**src/rtl/uart_msg_pkg.sv**
```systemverilog
// Shared constants, error codes, parser state encodings and sizing helpers
// for the streaming UART message parser.
package uart_msg_pkg;

    localparam logic [7:0] ASCII_LBRACE = 8'h7B;
    localparam logic [7:0] ASCII_RBRACE = 8'h7D;
    localparam logic [7:0] ASCII_COMMA  = 8'h2C;
    localparam logic [7:0] ASCII_0      = 8'h30;
    localparam logic [7:0] ASCII_9      = 8'h39;

    typedef enum logic [1:0] {
        ERR_CHAR    = 2'd0,
        ERR_RANGE   = 2'd1,
        ERR_TIMEOUT = 2'd2,
        ERR_OVF     = 2'd3
    } err_code_t;

    // Parser state encodings
    localparam logic [1:0] ST_IDLE  = 2'd0;
    localparam logic [1:0] ST_TAG   = 2'd1;
    localparam logic [1:0] ST_DIGIT = 2'd2;
    localparam logic [1:0] ST_SEP   = 2'd3;

    // Bits needed to hold values 0..n-1 (never less than 1)
    function automatic int clog2(input longint unsigned n);
        longint unsigned v;
        int r;
        v = 1;
        r = 0;
        while (v < n) begin
            v = v << 1;
            r = r + 1;
        end
        return (r == 0) ? 1 : r;
    endfunction

    function automatic longint unsigned pow10(input int n);
        longint unsigned v;
        v = 1;
        for (int unsigned i = 0; i < n; i++) v = v * 10;
        return v;
    endfunction

endpackage

```
**src/rtl/dec_field_acc.sv**
```systemverilog
// Fixed-length decimal accumulator for one message field. done_o, range_err_o
// and val_o describe the digit being presented this cycle, so the parser can
// act on the final digit without an extra cycle of latency.
module dec_field_acc
    import uart_msg_pkg::*;
#(
    parameter int DIGITS = 3,
    parameter int VAL_W  = 8
) (
    input  logic             clk,
    input  logic             reset,
    input  logic             clr_i,
    input  logic             dig_vld_i,
    input  logic [3:0]       dig_i,
    output logic             done_o,
    output logic             range_err_o,
    output logic [VAL_W-1:0] val_o
);

    localparam int ACC_W = clog2(pow10(DIGITS));
    localparam int CNT_W = clog2(longint'(DIGITS + 1));
    localparam logic [63:0] VAL_MAX = (64'd1 << VAL_W) - 64'd1;

    logic [ACC_W-1:0] acc_q, acc_d, acc_next;
    logic [CNT_W-1:0] cnt_q, cnt_d;

    assign acc_next    = ACC_W'(acc_q * ACC_W'(10)) + ACC_W'(dig_i);
    assign done_o      = dig_vld_i && (cnt_q == CNT_W'(DIGITS - 1));
    assign range_err_o = done_o && (64'(acc_next) > VAL_MAX);
    assign val_o       = VAL_W'(acc_next);

    // Next accumulator/digit count: clear at field start, fold in each digit
    always_comb begin
        acc_d = acc_q;
        cnt_d = cnt_q;
        if (clr_i) begin
            acc_d = '0;
            cnt_d = '0;
        end else if (dig_vld_i) begin
            acc_d = acc_next;
            cnt_d = cnt_q + CNT_W'(1);
        end
    end

    // Accumulator registers
    always_ff @(posedge clk) begin
        if (reset) begin
            acc_q <= '0;
            cnt_q <= '0;
        end else begin
            acc_q <= acc_d;
            cnt_q <= cnt_d;
        end
    end

endmodule

```
**src/rtl/uart_msg_parser_n.sv**
```systemverilog
// Streaming parser for framed ASCII messages "{T0ddd,T1ddd,...}" arriving one
// byte per rx_done strobe. Parsed fields are staged, then committed into a
// one-entry valid/ready holding register on the closing brace.
module uart_msg_parser_n
    import uart_msg_pkg::*;
#(
    parameter int                      NUM_FIELDS     = 3,
    parameter int                      DIGITS         = 3,
    parameter int                      VAL_W          = 8,
    parameter logic [NUM_FIELDS*8-1:0] FIELD_TAGS     = "RCV",
    parameter int                      TIMEOUT_CYCLES = 34722
) (
    input  logic                        clk,
    input  logic                        reset,
    input  logic                        rx_en,
    input  logic [7:0]                  rx_byte,
    input  logic                        rx_done,
    output logic [NUM_FIELDS*VAL_W-1:0] out_fields,
    output logic                        out_valid,
    input  logic                        out_ready,
    output logic                        err_pulse,
    output logic [1:0]                  err_code,
    output logic [15:0]                 err_count,
    output logic                        busy
);

    localparam int KW = clog2(longint'(NUM_FIELDS));
    localparam int TW = clog2(longint'(TIMEOUT_CYCLES) + 1);

    logic [1:0]                  state_q, state_d;
    logic [KW-1:0]               k_q, k_d;
    logic [TW-1:0]               timer_q, timer_d;
    logic [NUM_FIELDS*VAL_W-1:0] staging_q, staging_d;
    logic [NUM_FIELDS*VAL_W-1:0] out_fields_q;
    logic                        out_valid_q;
    logic                        err_pulse_q;
    err_code_t                   err_code_q;
    logic [15:0]                 err_count_q;

    logic             acc_clr, dig_vld, acc_done, acc_range;
    logic [VAL_W-1:0] acc_val;
    logic [7:0]       tag_cur;
    logic             is_digit, last_field, commit, ovf, fsm_err, err_any;
    err_code_t        fsm_code, err_code_d;

    dec_field_acc #(
        .DIGITS (DIGITS),
        .VAL_W  (VAL_W)
    ) u_acc (
        .clk         (clk),
        .reset       (reset),
        .clr_i       (acc_clr),
        .dig_vld_i   (dig_vld),
        .dig_i       (rx_byte[3:0]),
        .done_o      (acc_done),
        .range_err_o (acc_range),
        .val_o       (acc_val)
    );

    assign is_digit   = (rx_byte >= ASCII_0) && (rx_byte <= ASCII_9);
    assign last_field = (k_q == KW'(NUM_FIELDS - 1));

    // Tag letter expected for the current field index
    always_comb begin
        tag_cur = '0;
        for (int unsigned f = 0; f < NUM_FIELDS; f++)
            if (k_q == KW'(f)) tag_cur = FIELD_TAGS[8*(NUM_FIELDS-1-f) +: 8];
    end

    // Parser FSM, inter-byte timer and staging update
    always_comb begin
        state_d   = state_q;
        k_d       = k_q;
        timer_d   = timer_q;
        staging_d = staging_q;
        acc_clr   = 1'b0;
        dig_vld   = 1'b0;
        commit    = 1'b0;
        fsm_err   = 1'b0;
        fsm_code  = ERR_CHAR;
        if (!rx_en) begin
            state_d = ST_IDLE;
            timer_d = '0;
        end else if (rx_done) begin
            timer_d = '0;
            case (state_q)
                ST_IDLE: begin
                    if (rx_byte == ASCII_LBRACE) begin
                        state_d = ST_TAG;
                        k_d     = '0;
                    end
                end
                ST_TAG: begin
                    if (rx_byte == tag_cur) begin
                        state_d = ST_DIGIT;
                        acc_clr = 1'b1;
                    end else begin
                        fsm_err = 1'b1;
                    end
                end
                ST_DIGIT: begin
                    if (is_digit) begin
                        dig_vld = 1'b1;
                        if (acc_done) begin
                            if (acc_range) begin
                                fsm_err  = 1'b1;
                                fsm_code = ERR_RANGE;
                            end else begin
                                for (int unsigned f = 0; f < NUM_FIELDS; f++)
                                    if (k_q == KW'(f))
                                        staging_d[VAL_W*(NUM_FIELDS-1-f) +: VAL_W] = acc_val;
                                state_d = ST_SEP;
                            end
                        end
                    end else begin
                        fsm_err = 1'b1;
                    end
                end
                default: begin
                    if (last_field && rx_byte == ASCII_RBRACE) begin
                        commit  = 1'b1;
                        state_d = ST_IDLE;
                    end else if (!last_field && rx_byte == ASCII_COMMA) begin
                        state_d = ST_TAG;
                        k_d     = k_q + KW'(1);
                    end else begin
                        fsm_err = 1'b1;
                    end
                end
            endcase
        end else if (state_q != ST_IDLE) begin
            if (timer_q == TW'(TIMEOUT_CYCLES - 1)) begin
                fsm_err  = 1'b1;
                fsm_code = ERR_TIMEOUT;
            end else begin
                timer_d = timer_q + TW'(1);
            end
        end
        // An offending '{' is treated as the start of a fresh message
        if (fsm_err) begin
            staging_d = '0;
            timer_d   = '0;
            if (fsm_code == ERR_CHAR && rx_byte == ASCII_LBRACE) begin
                state_d = ST_TAG;
                k_d     = '0;
            end else begin
                state_d = ST_IDLE;
            end
        end
    end

    assign ovf        = commit && out_valid_q && !out_ready;
    assign err_any    = fsm_err || ovf;
    assign err_code_d = ovf ? ERR_OVF : fsm_code;

    // Parser state registers
    always_ff @(posedge clk) begin
        if (reset) begin
            state_q   <= ST_IDLE;
            k_q       <= '0;
            timer_q   <= '0;
            staging_q <= '0;
        end else begin
            state_q   <= state_d;
            k_q       <= k_d;
            timer_q   <= timer_d;
            staging_q <= staging_d;
        end
    end

    // One-entry holding register; a commit with a full, stalled slot is dropped
    always_ff @(posedge clk) begin
        if (reset) begin
            out_fields_q <= '0;
            out_valid_q  <= 1'b0;
        end else if (commit && !ovf) begin
            out_fields_q <= staging_q;
            out_valid_q  <= 1'b1;
        end else if (out_valid_q && out_ready) begin
            out_valid_q  <= 1'b0;
        end
    end

    // Error strobe, sticky code and saturating counter
    always_ff @(posedge clk) begin
        if (reset) begin
            err_pulse_q <= 1'b0;
            err_code_q  <= ERR_CHAR;
            err_count_q <= '0;
        end else begin
            err_pulse_q <= err_any;
            if (err_any) begin
                err_code_q <= err_code_d;
                if (err_count_q != '1) err_count_q <= err_count_q + 16'd1;
            end
        end
    end

    assign out_fields = out_fields_q;
    assign out_valid  = out_valid_q;
    assign err_pulse  = err_pulse_q;
    assign err_code   = err_code_q;
    assign err_count  = err_count_q;
    assign busy       = (state_q != ST_IDLE);

endmodule

```
**config.mk**
```make
export PLATFORM = ihp-sg13g2
export DESIGN_NAME = uart_msg_parser_n
export DESIGN_NICKNAME = d
export VERILOG_FILES = /design/src/rtl/uart_msg_pkg.sv /design/src/rtl/dec_field_acc.sv /design/src/rtl/uart_msg_parser_n.sv
export SDC_FILE = /design/constraint.sdc
export NUM_CORES = 1
export LEC_CHECK = 0
export BUFFER_PORTS_ARGS = -buffer_cell sg13g2_buf_2
export CAP_MARGIN = 5
export CORE_MARGIN = 20
export CORE_UTILIZATION = 40
export CTS_CLUSTER_SIZE = 7
export DETAILED_ROUTE_END_ITERATION = 12
export GPL_TIMING_DRIVEN = 0
export HOLD_SLACK_MARGIN = 0.05
export PLACE_DENSITY_LB_ADDON = 0.15
export SETUP_SLACK_MARGIN = 0.05
export SYNTH_ARGS = -nofsm -noshare
export SYNTH_HDL_FRONTEND = slang
export SYNTH_SLANG_ARGS = --single-unit
```
**constraint.sdc**
```tcl
create_clock -name clk -period 1.7 [get_ports clk]
set_input_delay 0.085 -clock clk [delete_from_list [all_inputs] [get_ports clk]]
set_output_delay 0.085 -clock clk [all_outputs]
set_load 0.01 [all_outputs]
```
### Word level (Yosys, flattened, before mapping)

Cells that the tools add are included.

* register bits: 100
* output and inout bits: 45
* logic and storage cells: 130

* add/sub/neg operators: 5
* multiply operators: 1
* $lt $le $gt $ge: 3
* equality and inequality tests: 18
* muxes and demuxes: 57
* bitwise operators: 3
* reductions and logical operators: 30

Operator list (count)
* 2-to-1 mux 2 bit: 22
* adder 16 x 1 -> 16 bit, second input constant: 2
* 2-to-1 mux 1 bit: 29
* AND reduction 7 bit: 4
* == test 16 bit, second input constant: 1
* == test 8 x 7 -> 1 bit, second input constant: 2
* 2-to-1 mux 8 bit: 2
* inequality test 16 bit, second input constant: 1
* inequality test 4 bit, second input constant: 4
* adder 10 x 4 -> 10 bit: 1
* greater-than comparator 10 x 8 -> 1 bit, second input constant: 1
* logical AND 1 bit: 10
* multiplier 10 x 3 -> 9 bit, second input constant: 1
* == test 8 x 6 -> 1 bit, second input constant: 1
* == test 8 bit: 1
* greater-or-equal comparator 8 x 6 -> 1 bit, second input constant: 1
* less-or-equal comparator 8 x 6 -> 1 bit, second input constant: 1
* 2-to-1 mux 7 bit: 1
* inequality test 7 x 1 -> 1 bit, second input constant: 1
* == test 2 bit, second input constant: 3
* logical NOT 2 bit: 3
* case mux 2 bit (3 select lines): 1
* OR reduction 2 bit: 3
* adder 2 x 1 -> 2 bit, second input constant: 2
* other kinds (12): 19

### Longest topological paths before layout

Gate-level depths: netlist of run 1.

* depth in word-level cells: 18
* gate-level depth with buffers: 17
* gate-level depth less buffers: 10

### Modules after synthesis

A second synthesis of run 1 with hierarchy kept.

* cell total of the unflattened synthesis: 719
* area total of the unflattened synthesis: 10996.9 µm²

By module, submodules not included
* uart_msg_parser_n: instances 1, cells each 519, area an instance 8631.1 µm², sequential area each 4311.0 µm²
* dec_field_acc: instances 1, cells each 200, area an instance 2365.8 µm², sequential area each 538.9 µm²

### Worst setup path before layout of run 1

No wires, ideal clock.

* kind: register to register
* start point: reg u_acc.acc_q[5]
* end point: reg timer_q[10]
* arrival: 1.798 ns
* required time: 1.580 ns
* setup slack: -0.218 ns
* stages on the path, launching flop included: 16
* path buffers: 5
* period minus slack after synthesis: 1.918 ns
* cell sequence: dfrbpq_1 > buf_8 > xor2_1 > and2_1 > a221oi_1 > nor4_2 > nand3_1 > mux2_1 > o21ai_1 > buf_2 > nand3b_1 > buf_4 > nand3b_1 > buf_4 > buf_8 > nor2_2

* word-level cells in the longest chain between the ends: 11

Ends and longest elaborated chain
* start, declared: RTL line dec_field_acc.sv:24 `logic [ACC_W-1:0] acc_q, acc_d, acc_next;`
* start signal, assigned: RTL line dec_field_acc.sv:48 `acc_q <= '0;`
* start signal, assigned: RTL line dec_field_acc.sv:51 `acc_q <= acc_d;`
* multiplier 10 x 3 -> 9 bit: RTL line dec_field_acc.sv:27 `assign acc_next = ACC_W'(acc_q * ACC_W'(10)) + ACC_W'(dig_i);`
* adder 10 x 4 -> 10 bit: RTL line dec_field_acc.sv:27
* greater-than comparator 10 x 8 -> 1 bit: RTL line dec_field_acc.sv:29 `assign range_err_o = done_o && (64'(acc_next) > VAL_MAX);`
* logical AND 1 bit: RTL line dec_field_acc.sv:29
* 2-to-1 mux 1 bit: RTL line uart_msg_parser_n.sv:105 `if (acc_range) begin`
* 2-to-1 mux 1 bit: RTL line uart_msg_parser_n.sv:104 `if (acc_done) begin`
* 2-to-1 mux 1 bit: RTL line uart_msg_parser_n.sv:102 `if (is_digit) begin`
* case mux 1 bit (3 select lines): RTL line uart_msg_parser_n.sv:86 `case (state_q)`
* 2-to-1 mux 1 bit: RTL line uart_msg_parser_n.sv:84 `end else if (rx_done) begin`
* 2-to-1 mux 1 bit: RTL line uart_msg_parser_n.sv:81 `if (!rx_en) begin`
* OR reduction 4 bit (no source line)
* end signal, assigned: RTL line uart_msg_parser_n.sv:166 `timer_q <= timer_d;`
* end, declared: RTL line uart_msg_parser_n.sv:32 `logic [TW-1:0] timer_q, timer_d;`

Every way passes these cells.
A chain may end at the register's enable or synchronous reset.

### Worst setup path after layout of run 1

* start point: reg u_acc.acc_q[3]
* end point: reg timer_q[6]

Same word-level chain as after synthesis.

==> results of run 1 <==
## timing repair
| action | CTS | global route |
|---|---|---|
| endpoints found under the hold margin | 3 | 0 |
| resized for setup | 113 | 69 |
| setup buffers | 75 | 29 |
| pin swaps | 35 | 31 |
| cloned | 0 | 0 |
| hold buffers | 2 | 0 |
| endpoints found under the setup margin | 88 | 94 |
## path summary, 6_finish.rpt
kind              slack (ns)              to      startpoint  depth (start not counted)
hold reg to reg         0.29  out_fields[17]  out_fields[17]                          2
setup reg to reg       -0.61      timer_q[6]  u_acc.acc_q[3]                         21
hold / removal          0.10      state_q[0]         rx_done                          4
setup / recovery       -0.61      timer_q[6]  u_acc.acc_q[3]                         21
## sequential cells by signal, indices dropped and copies added, names as in the netlist
signal       flops
timer_q         16
staging_q       24
state_q          2
out_valid        1
k_q              2
err_count       16
u_acc.cnt_q      2
u_acc.acc_q      9
err_code         2
err_pulse        1
out_fields      24
## per-stage QoR
step | worst slack, ns | power, mW | instance area, um2 | util (%) | instances
2_1_floorplan | -0.169 | 3.26 | 11100 | - | 755
3_3_place_gp | -0.502 | 3.28 | 11600 | 46.6 | 808
3_5_place_dp | -1.23 | 3.29 | 11800 | 47.5 | 839
4_1_cts | -0.558 | 5.49 | 14000 | 56.2 | 941
5_1_grt | -0.677 | 5.63 | 14500 | 58.3 | 958
6_report | -0.608 | 5.47 | 14500 | 58.3 | 958
## critical path: stages, from the launching register on
cell      delay, ns
dfrbpq_2       0.19
buf_8          0.08
buf_16         0.07
buf_16         0.07
buf_16         0.07
nor2_2         0.04
a21o_1         0.10
a221oi_1       0.07
o21ai_1        0.22
buf_1          0.13
nand3_1        0.10
mux2_2         0.17
o21ai_1        0.12
buf_2          0.12
buf_8          0.07
nand3b_1       0.08
buf_4          0.09
nand3b_1       0.10
buf_4          0.11
buf_16         0.08
buf_16         0.07
nor2_2         0.04
## cell usage after synthesis
library cell and instances:
dfrbpq_1 99, nand2_1 88, a21oi_1 70, nor2_1 50, buf_1 36, nor2b_1 27
o21ai_1 27, nand3_1 26, xnor2_1 26, and2_1 23, mux2_1 22, inv_1 19
nand4_1 19, nand2b_1 18, xor2_1 17, nor3_1 13, nor2_2 11, and4_1 8
buf_8 8, a21o_1 6, buf_4 6, a221oi_1 5, nand3b_1 5, or2_1 5
or3_1 5, and3_1 4, nor4_1 4, a22oi_1 3, buf_2 3, nor4_2 2
inv_2 1, tiehi 1
## cell families (layout without fill, tap and decap cells)
family          Yosys count  count (layout)  synth area share, %
buf+inv                  73             276                 6.53
simple gates            308             308                 26.4
compound gates          111             111                 10.3
flops                    99              99                 46.9
mux                      22              22                 3.86
xor+xnor                 43              43                 6.04
other cells               1              99               0.0702
## power by group
group | internal (mW) | switching (mW) | total [mW]
registers | 3.15 | 0.0000122 | 3.15
logic | 0.0648 | 0.0917 | 0.157
clock network | 1.43 | 0.727 | 2.16
## metal layers
metal   vias up  track usage, %  routed length (um)
Metal5        -               0                   0
Metal4        0               0                 533
Metal2     2305            18.0               11900
Metal3      106            11.2                9130
Metal1     2793               -                   -
## final cells by class
cell class                      count  area, um2
Timing Repair Buffer              175       2030
Clock inverter                     13       70.8
Multi-Input combinational cell    484       5090
Fill cell                        1358      10400
Inverter                           20        114
Buffer                             51        856
Clock buffer                       17        749
Tie cell                           99        719
Sequential cell                    99       4860
==> results.py, run 1 <==
metrics = {
    "yosys": {
        "syn_inst": 657,
        "syn_area_um2": 10300,
        "synth_cell_types": 32,
        "yosysWarnings": 1,
        "yosysSeqAreaShare_pct": 46.9,
        "ys_ff_latch": 99,
        "yosys.area.top_type_share_pct": 46.9,
        "synth_area_leaders": "dfrbpq_1, nand2_1, a21oi_1, mux2_1, xnor2_1",
        "synth_area_leader_cell": "dfrbpq_1",
        "avgSynthCellArea_um2": 15.7,
    },
    "floorplan": {
        "fp.dieH_um": 201,
        "num_tap_cells": 0,
        "start_util_pct": 41.6,
        "row_count": 41,
        "die_x_um": 201,
        "ios": 58,
        "die-area_um2": 40300,
        "fp.coreArea_um2": 24800,
    },
    "status": {
        "violations": "fanout limit, setup timing",
        "outcome": "finished with violations",
    },
    "place": {
        "portBuffers": 53,
        "dp_hpwl_um": 15300,
        "place_congestion": 0.469,
    },
    "timing": {
        "hold_violations": 0,
        "finalCritPeriodShare_pct": 136,
        "tightest_slew_ns": 0.384,
        "drv_fanout": 1,
        "fin_tns_setup_ns": -33.91,
        "rsz0062_at_grt": "true",
        "max_freq_mhz": 433,
        "setup_ws_ns": -0.608,
        "fin_skew_ns": 0.00722,
        "setup_violations": 64,
        "period_needed_ns": 2.31,
        "maxSlewViolCount": 0,
        "hold-worst-slack_ns": 0.104,
        "relSlewSlack_pct": 84.7,
    },
    "routing": {
        "final_antenna_net_count": 0,
        "avgViaCountPerCell": 5.43,
        "drc": 0,
        "wl_per_cell_um": 22.5,
        "via_count": 5204,
        "drtPass1Iterations": 4,
        "wl_um": 21600,
        "drt_iter0_drc": 274,
    },
    "clock_tree": {
        "clk_pin_slew_ns": 0.03,
        "max-clock-path-buffers": 2,
        "insertion_delay_ns": 0.30,
        "htree_levels": 4,
        "cts_tree": "done",
        "root_buffer": "buf_8",
        "cts.sinks": 99,
        "cts_inserted_buffers": 17,
    },
    "global_route": {
        "grt_max_degree": 17,
        "overflow": 0,
        "grt_pass1_vias": 5172,
        "track_usage_pct": 7.11,
        "antenna_found_initial": 0,
        "grt_pass1_wl_um": 33000,
    },
    "critical_path": {
        "crit_type": "flip-flop to flip-flop",
        "critPathRequiredTime_ns": 1.88,
        "path_max_fanout": 8,
        "crit_arrival_ns": 2.49,
        "worst_setup_path_start_kind": "flip-flop",
        "end_kind": "flip-flop",
    },
    "power": {
        "p_leak_nw": 747,
        "irDropWorstVdd_uv": 11300,
        "p_per_area_nw_per_um2": 377,
    },
    "cells_and_area": {
        "drive_gt1_share_pct": 23.5,
        "final_common_cell": "tiehi",
        "layout.nets": 960,
        "area_growth_pct": 40.2,
        "final_cell_mix": "tiehi, buf_1, dfrbpq_1",
        "insertedDiodeCount": 0,
    },
    "job": {
        "maxCapViolCount": 0,
    },
    "min_path": {
        "hold_path_class": "input port to flip-flop",
    },
}
Note: power is estimated with default switching activity, not from simulation.
==> run 2, diff against run 1 <==
Settings changed: ABC_AREA set to 1, CTS_BUF_LIST set to sg13g2_buf_8.
==> results.py, run 2 <==
metrics = {
    "clock_tree": {
        "htree_levels": 4,
        "max-clock-path-buffers": 2,
        "cts.sinks": 99,
        "insertion_delay_ns": 0.24,
        "cts_tree": "done",
        "cts_inserted_buffers": 17,
        "root_buffer": "buf_8",
        "clk_pin_slew_ns": 0.03,
    },
    "yosys": {
        "avgSynthCellArea_um2": 15.4,
        "ys_ff_latch": 99,
        "synth-main-ff-cell": "dfrbpq_1",
        "post-synth-top-count-cell": "dfrbpq_1",
        "syn_area_um2": 9940,
        "yosysSeqAreaShare_pct": 48.8,
        "synth_cell_types": 33,
        "yosys.area.top_type_share_pct": 48.8,
        "synth_area_leaders": "dfrbpq_1, a21oi_1, nor2_1, xnor2_1, inv_1",
        "yosysWarnings": 1,
        "synth_area_leader_cell": "dfrbpq_1",
        "syn_inst": 645,
        "yosys-top-cells-count": "dfrbpq_1, nor2_1, a21oi_1, inv_1, nand2_1",
    },
    "power": {
        "design_power_total_mw": 4.72,
        "p_leak_nw": 729,
        "p_per_area_nw_per_um2": 354,
        "irDropWorstVdd_uv": 3260,
    },
    "routing": {
        "wl_um": 20000,
        "wl_metal4_um": 383,
        "wl_per_cell_um": 21.6,
        "wl_metal2_um": 10900,
        "drc": 0,
        "metal3_wirelength_um": 8700,
        "drtPass1Iterations": 4,
        "drt_iter0_drc": 242,
        "via_count": 4724,
        "avgViaCountPerCell": 5.11,
        "final_antenna_net_count": 0,
        "highest_layer": "Metal4",
    },
    "critical_path": {
        "r2r_setup_slack_ns": -0.33,
        "max_stage_delay_ns": 0.21,
        "worst_setup_path_start_kind": "flip-flop",
        "critPathRequiredTime_ns": 1.82,
        "path_max_fanout": 8,
        "critPathMostFrequentCell": "nand2_2",
        "reg2reg_depth": 21,
        "crit_arrival_ns": 2.15,
        "crit_type": "flip-flop to flip-flop",
        "cp_cell_sequence": "buf_2, nand2_2, buf_1, xnor2_1, nor2b_2, nand2_2, buf_2, nor2_2, nand2b_2, nor2_2, nand2_2, nand3_1, nand2_2, buf_1, a21oi_2, nand3_1, buf_4, or2_1, buf_8, buf_16, nor2_2",
        "cp.buffers_inverters": 7,
        "end_kind": "flip-flop",
        "worstReg2RegEnd": "timer_q[10]",
        "cpLargestDelayFamily": "simple AND/OR/NAND/NOR gates",
        "crit_slowest_cell": "dfrbpq_2",
        "regToRegStartpoint": "u_acc.acc_q[0]",
    },
    "place": {
        "dp.cells": 821,
        "dpl-instance-area_um2": 11300,
        "place_congestion": 0.511,
        "dp_hpwl_um": 14800,
        "portBuffers": 55,
    },
    "min_path": {
        "hold_depth": 3,
        "hp-start": "rx_byte[0]",
        "hold_path_class": "input port to flip-flop",
        "whs_endpoint": "staging_q[8]",
    },
    "cells_and_area": {
        "area_growth_pct": 33.9,
        "drive_gt1_share_pct": 29.2,
        "final_cell_mix": "tiehi, dfrbpq_1, inv_1",
        "post-route-cell-area_um2": 13300,
        "insertedDiodeCount": 0,
        "layout.nets": 925,
        "final_cells": 925,
        "final_common_cell": "tiehi",
    },
    "timing": {
        "setup_ws_ns": -0.331,
        "rsz0062_at_grt": "true",
        "finalCritPeriodShare_pct": 119,
        "period_needed_ns": 2.03,
        "maxSlewViolCount": 0,
        "hold_violations": 0,
        "max_freq_mhz": 492,
        "fin_skew_ns": 0.0144,
        "drv_fanout": 1,
        "tightest_slew_ns": 0.385,
        "setup_violations": 63,
        "relSlewSlack_pct": 84.6,
    },
    "job": {
        "maxCapViolCount": 0,
    },
    "floorplan": {
        "num_tap_cells": 0,
        "start_util_pct": 41.8,
        "ios": 58,
        "fp.coreArea_um2": 23800,
        "die-area_um2": 39100,
        "row_count": 40,
        "die_x_um": 198,
        "fp.dieH_um": 198,
    },
    "status": {
        "violations": "fanout limit, setup timing",
        "outcome": "finished with violations",
    },
    "global_route": {
        "overflow": 0,
        "grt_pass1_wl_um": 31900,
        "grt_max_degree": 17,
        "antenna_found_initial": 0,
        "track_usage_pct": 7.04,
        "grt_pass1_vias": 4964,
    },
}
## run 2: logic make-up (layout without fill, tap and decap cells)
family / after synthesis / after routing / share of synthesized area (%)
and+or+nand+nor: 271 / 271 / 24.2
other: 1 / 99 / 0.0730
DFF: 99 / 99 / 48.8
buffers and inverters: 97 / 279 / 7.37
xor gates and xnor gates: 49 / 49 / 7.15
AOI/OAI and AO/OA: 128 / 128 / 12.4
## run 2: layer usage
metal	up-vias	global-route usage, %
Metal1	2619	-
Metal2	2033	17.7
Metal3	72	11.1
Metal4	0	0.148
Metal5	-	0
## run 2: tightest hold or removal path: stages
cell     delay, ns
buf_2         0.12
a21oi_2       0.07
nor2_1        0.03
## run 2: stage by stage
stage	hold WS (ns)	TNS (ns)	utilization, %	setup WS (ns)
2_1_floorplan	0.185	0	-	0.0138
3_3_place_gp	0.278	-12.36	46.9	-0.277
3_5_place_dp	0.280	-27.23	47.6	-0.684
4_1_cts	0.0851	-14.06	55.1	-0.275
5_1_grt	0.0964	-29.37	55.9	-0.525
6_report	0.102	-17.74	55.9	-0.331
## run 2: power by group
group,switching [mW],total (mW),internal [mW]
logic,0.115,0.201,0.0855
registers,0.00202,3.16,3.15
clock network,0.604,1.36,0.756
total,0.721,4.72,3.99
## run 2: repair_timing
action                                  CTS  global route
pin swaps                                37            22
endpoints found under the setup margin   87            86
hold endpoints to repair                  1             0
gates resized for setup                 116            33
hold buffers                              1             0
setup buffers                           110            25
## run 2: worst max-delay path by stage
stage                     slack, ns            end           start  cells after the start
final                         -0.33    timer_q[10]  u_acc.acc_q[0]                     21
after global routing          -0.53  err_count[11]  u_acc.acc_q[2]                     23
after CTS                     -0.28    timer_q[10]  u_acc.acc_q[2]                     19
after detailed placement      -0.68  err_count[13]      state_q[0]                     16
after global placement        -0.28  err_count[11]      state_q[1]                     14
after floorplan                0.01  err_count[11]  u_acc.acc_q[2]                     19
## run 2: final cells by class
class	count	area, um2
flip-flops and latches	99	4860
clock buffers	17	401
fillers	1353	10500
multi-input cells	448	4660
repair buffers	152	1810
tie cells	99	719
inverters	68	385
plain buffers	27	390
clock inverters	15	81.6
==> run 3, diff against run 2 <==
Settings changed: ABC_AREA 1 to not set.
==> results.py, run 3 (same netlist as run 1, synthesis figures left out) <==
metrics = {
    "timing": {
        "setup_violations": 63,
        "fin_skew_ns": 0.00794,
        "maxSlewViolCount": 0,
        "hold_violations": 0,
        "rsz0062_at_grt": "true",
        "finalCritPeriodShare_pct": 135,
        "max_freq_mhz": 436,
        "setup_ws_ns": -0.593,
        "drv_fanout": 1,
        "period_needed_ns": 2.29,
        "relSlewSlack_pct": 85.4,
        "tightest_slew_ns": 0.365,
    },
    "floorplan": {
        "start_util_pct": 41.6,
        "die_x_um": 201,
        "die-area_um2": 40300,
        "fp.coreArea_um2": 24800,
        "row_count": 41,
        "num_tap_cells": 0,
        "ios": 58,
        "fp.dieH_um": 201,
    },
    "place": {
        "dp.cells": 839,
        "dpl-instance-area_um2": 11800,
        "place_congestion": 0.469,
        "dp_hpwl_um": 15300,
        "portBuffers": 53,
    },
    "job": {
        "maxCapViolCount": 0,
    },
    "critical_path": {
        "end_kind": "flip-flop",
        "crit_arrival_ns": 2.42,
        "crit_type": "flip-flop to flip-flop",
        "path_max_fanout": 8,
        "worst_setup_path_start_kind": "flip-flop",
        "critPathRequiredTime_ns": 1.82,
    },
    "routing": {
        "drc": 0,
        "avgViaCountPerCell": 5.48,
        "drtPass1Iterations": 4,
        "final_antenna_net_count": 0,
        "wl_um": 21600,
        "via_count": 5202,
        "wl_per_cell_um": 22.8,
        "drt_iter0_drc": 336,
    },
    "cells_and_area": {
        "area_growth_pct": 37.3,
        "fillers": 1373,
        "post-route-cell-area_um2": 14200,
        "multi_input_comb_area_um2": 5110,
        "final_cell_mix": "tiehi, dfrbpq_1, buf_1",
        "insertedDiodeCount": 0,
        "layout.nets": 951,
        "post-route-util_pct": 57.1,
        "final-seq-area_um2": 4860,
        "final_cells": 949,
        "drive_gt1_share_pct": 24.4,
        "final_common_cell": "tiehi",
    },
    "global_route": {
        "overflow": 0,
        "grt_pass1_vias": 5158,
        "track_usage_pct": 7.05,
        "grt_pass1_wl_um": 32900,
        "grt_max_degree": 17,
        "antenna_found_initial": 0,
    },
    "clock_tree": {
        "cts_tree": "done",
        "cts_inserted_buffers": 17,
        "htree_levels": 4,
        "clk_pin_slew_ns": 0.03,
        "max-clock-path-buffers": 2,
        "root_buffer": "buf_8",
        "cts.sinks": 99,
        "insertion_delay_ns": 0.24,
    },
    "power": {
        "p_per_area_nw_per_um2": 329,
        "p_leak_nw": 756,
        "design_power_total_mw": 4.68,
        "irDropWorstVdd_uv": 4940,
    },
    "status": {
        "violations": "fanout limit, setup timing",
        "outcome": "finished with violations",
    },
    "min_path": {
        "hold_path_class": "input port to flip-flop",
    },
}
-- run 3: area by class of cell --
class                           count  share of cell area, %
Buffer                             51                   5.81
Sequential cell                    99                   34.2
Clock buffer                       17                   2.82
Timing Repair Buffer              166                   14.8
Tie cell                           99                   5.06
Inverter                           20                  0.805
Multi-Input combinational cell    484                   36.0
Clock inverter                     13                  0.498
-- run 3: final timing paths --
path / start / endpoint / slack (ns) / cells past startpoint
setup / recovery: u_acc.acc_q[3] / timer_q[10] / -0.59 / 20
hold / removal: out_ready / out_valid / 0.11 / 3
setup reg to reg: u_acc.acc_q[3] / timer_q[10] / -0.59 / 20
hold reg to reg: staging_q[11] / out_fields[11] / 0.29 / 2
-- run 3: routing by layer --
| layer | vias to the layer above | wire (um) | track usage, % |
|---|---|---|---|
| Metal4 | 2 | 451 | 0 |
| Metal1 | 2774 | - | - |
| Metal2 | 2343 | 12000 | 17.8 |
| Metal5 | - | 24 | 0 |
| Metal3 | 83 | 9140 | 11.1 |
-- run 3: repair_timing --
action,in CTS,in global routing
pin swaps,35,33
setup buffers,63,32
resized for setup,118,73
setup endpoints to repair,88,96
endpoints found under the hold margin,0,1
gates cloned,0,0
hold buffers,0,1
-- run 3: worst max-delay path: stages, from the launching register on --
cell and delay, ns:
dfrbpq_2 0.19, buf_8 0.08, buf_16 0.07, buf_16 0.07, buf_16 0.07, nand3b_1 0.10
o21ai_1 0.05, a22oi_1 0.14, nor4_2 0.22, nand3_1 0.12, mux2_2 0.17, o21ai_1 0.12
buf_2 0.12, buf_8 0.07, nand3b_1 0.08, buf_4 0.10, nand3b_1 0.11, buf_4 0.12
buf_16 0.08, buf_16 0.08, nor2_2 0.04
-- run 3: per-stage QoR --
stage / hold WS (ns) / TNS, ns / worst slack [ns]
after global routing: 0.0853 / -38.07 / -0.680
final: 0.110 / -31.90 / -0.593
after detailed placement: 0.290 / -61.27 / -1.23
after global placement: 0.287 / -23.80 / -0.502
after floorplan: 0.252 / -3.62 / -0.169
after CTS: 0.0740 / -30.97 / -0.561
-- run 3: where the power goes --
part | total (mW) | switching, mW | internal (mW)
logic | 0.166 | 0.0937 | 0.0719
registers | 3.15 | 0.0000113 | 3.15
clock network | 1.36 | 0.608 | 0.753
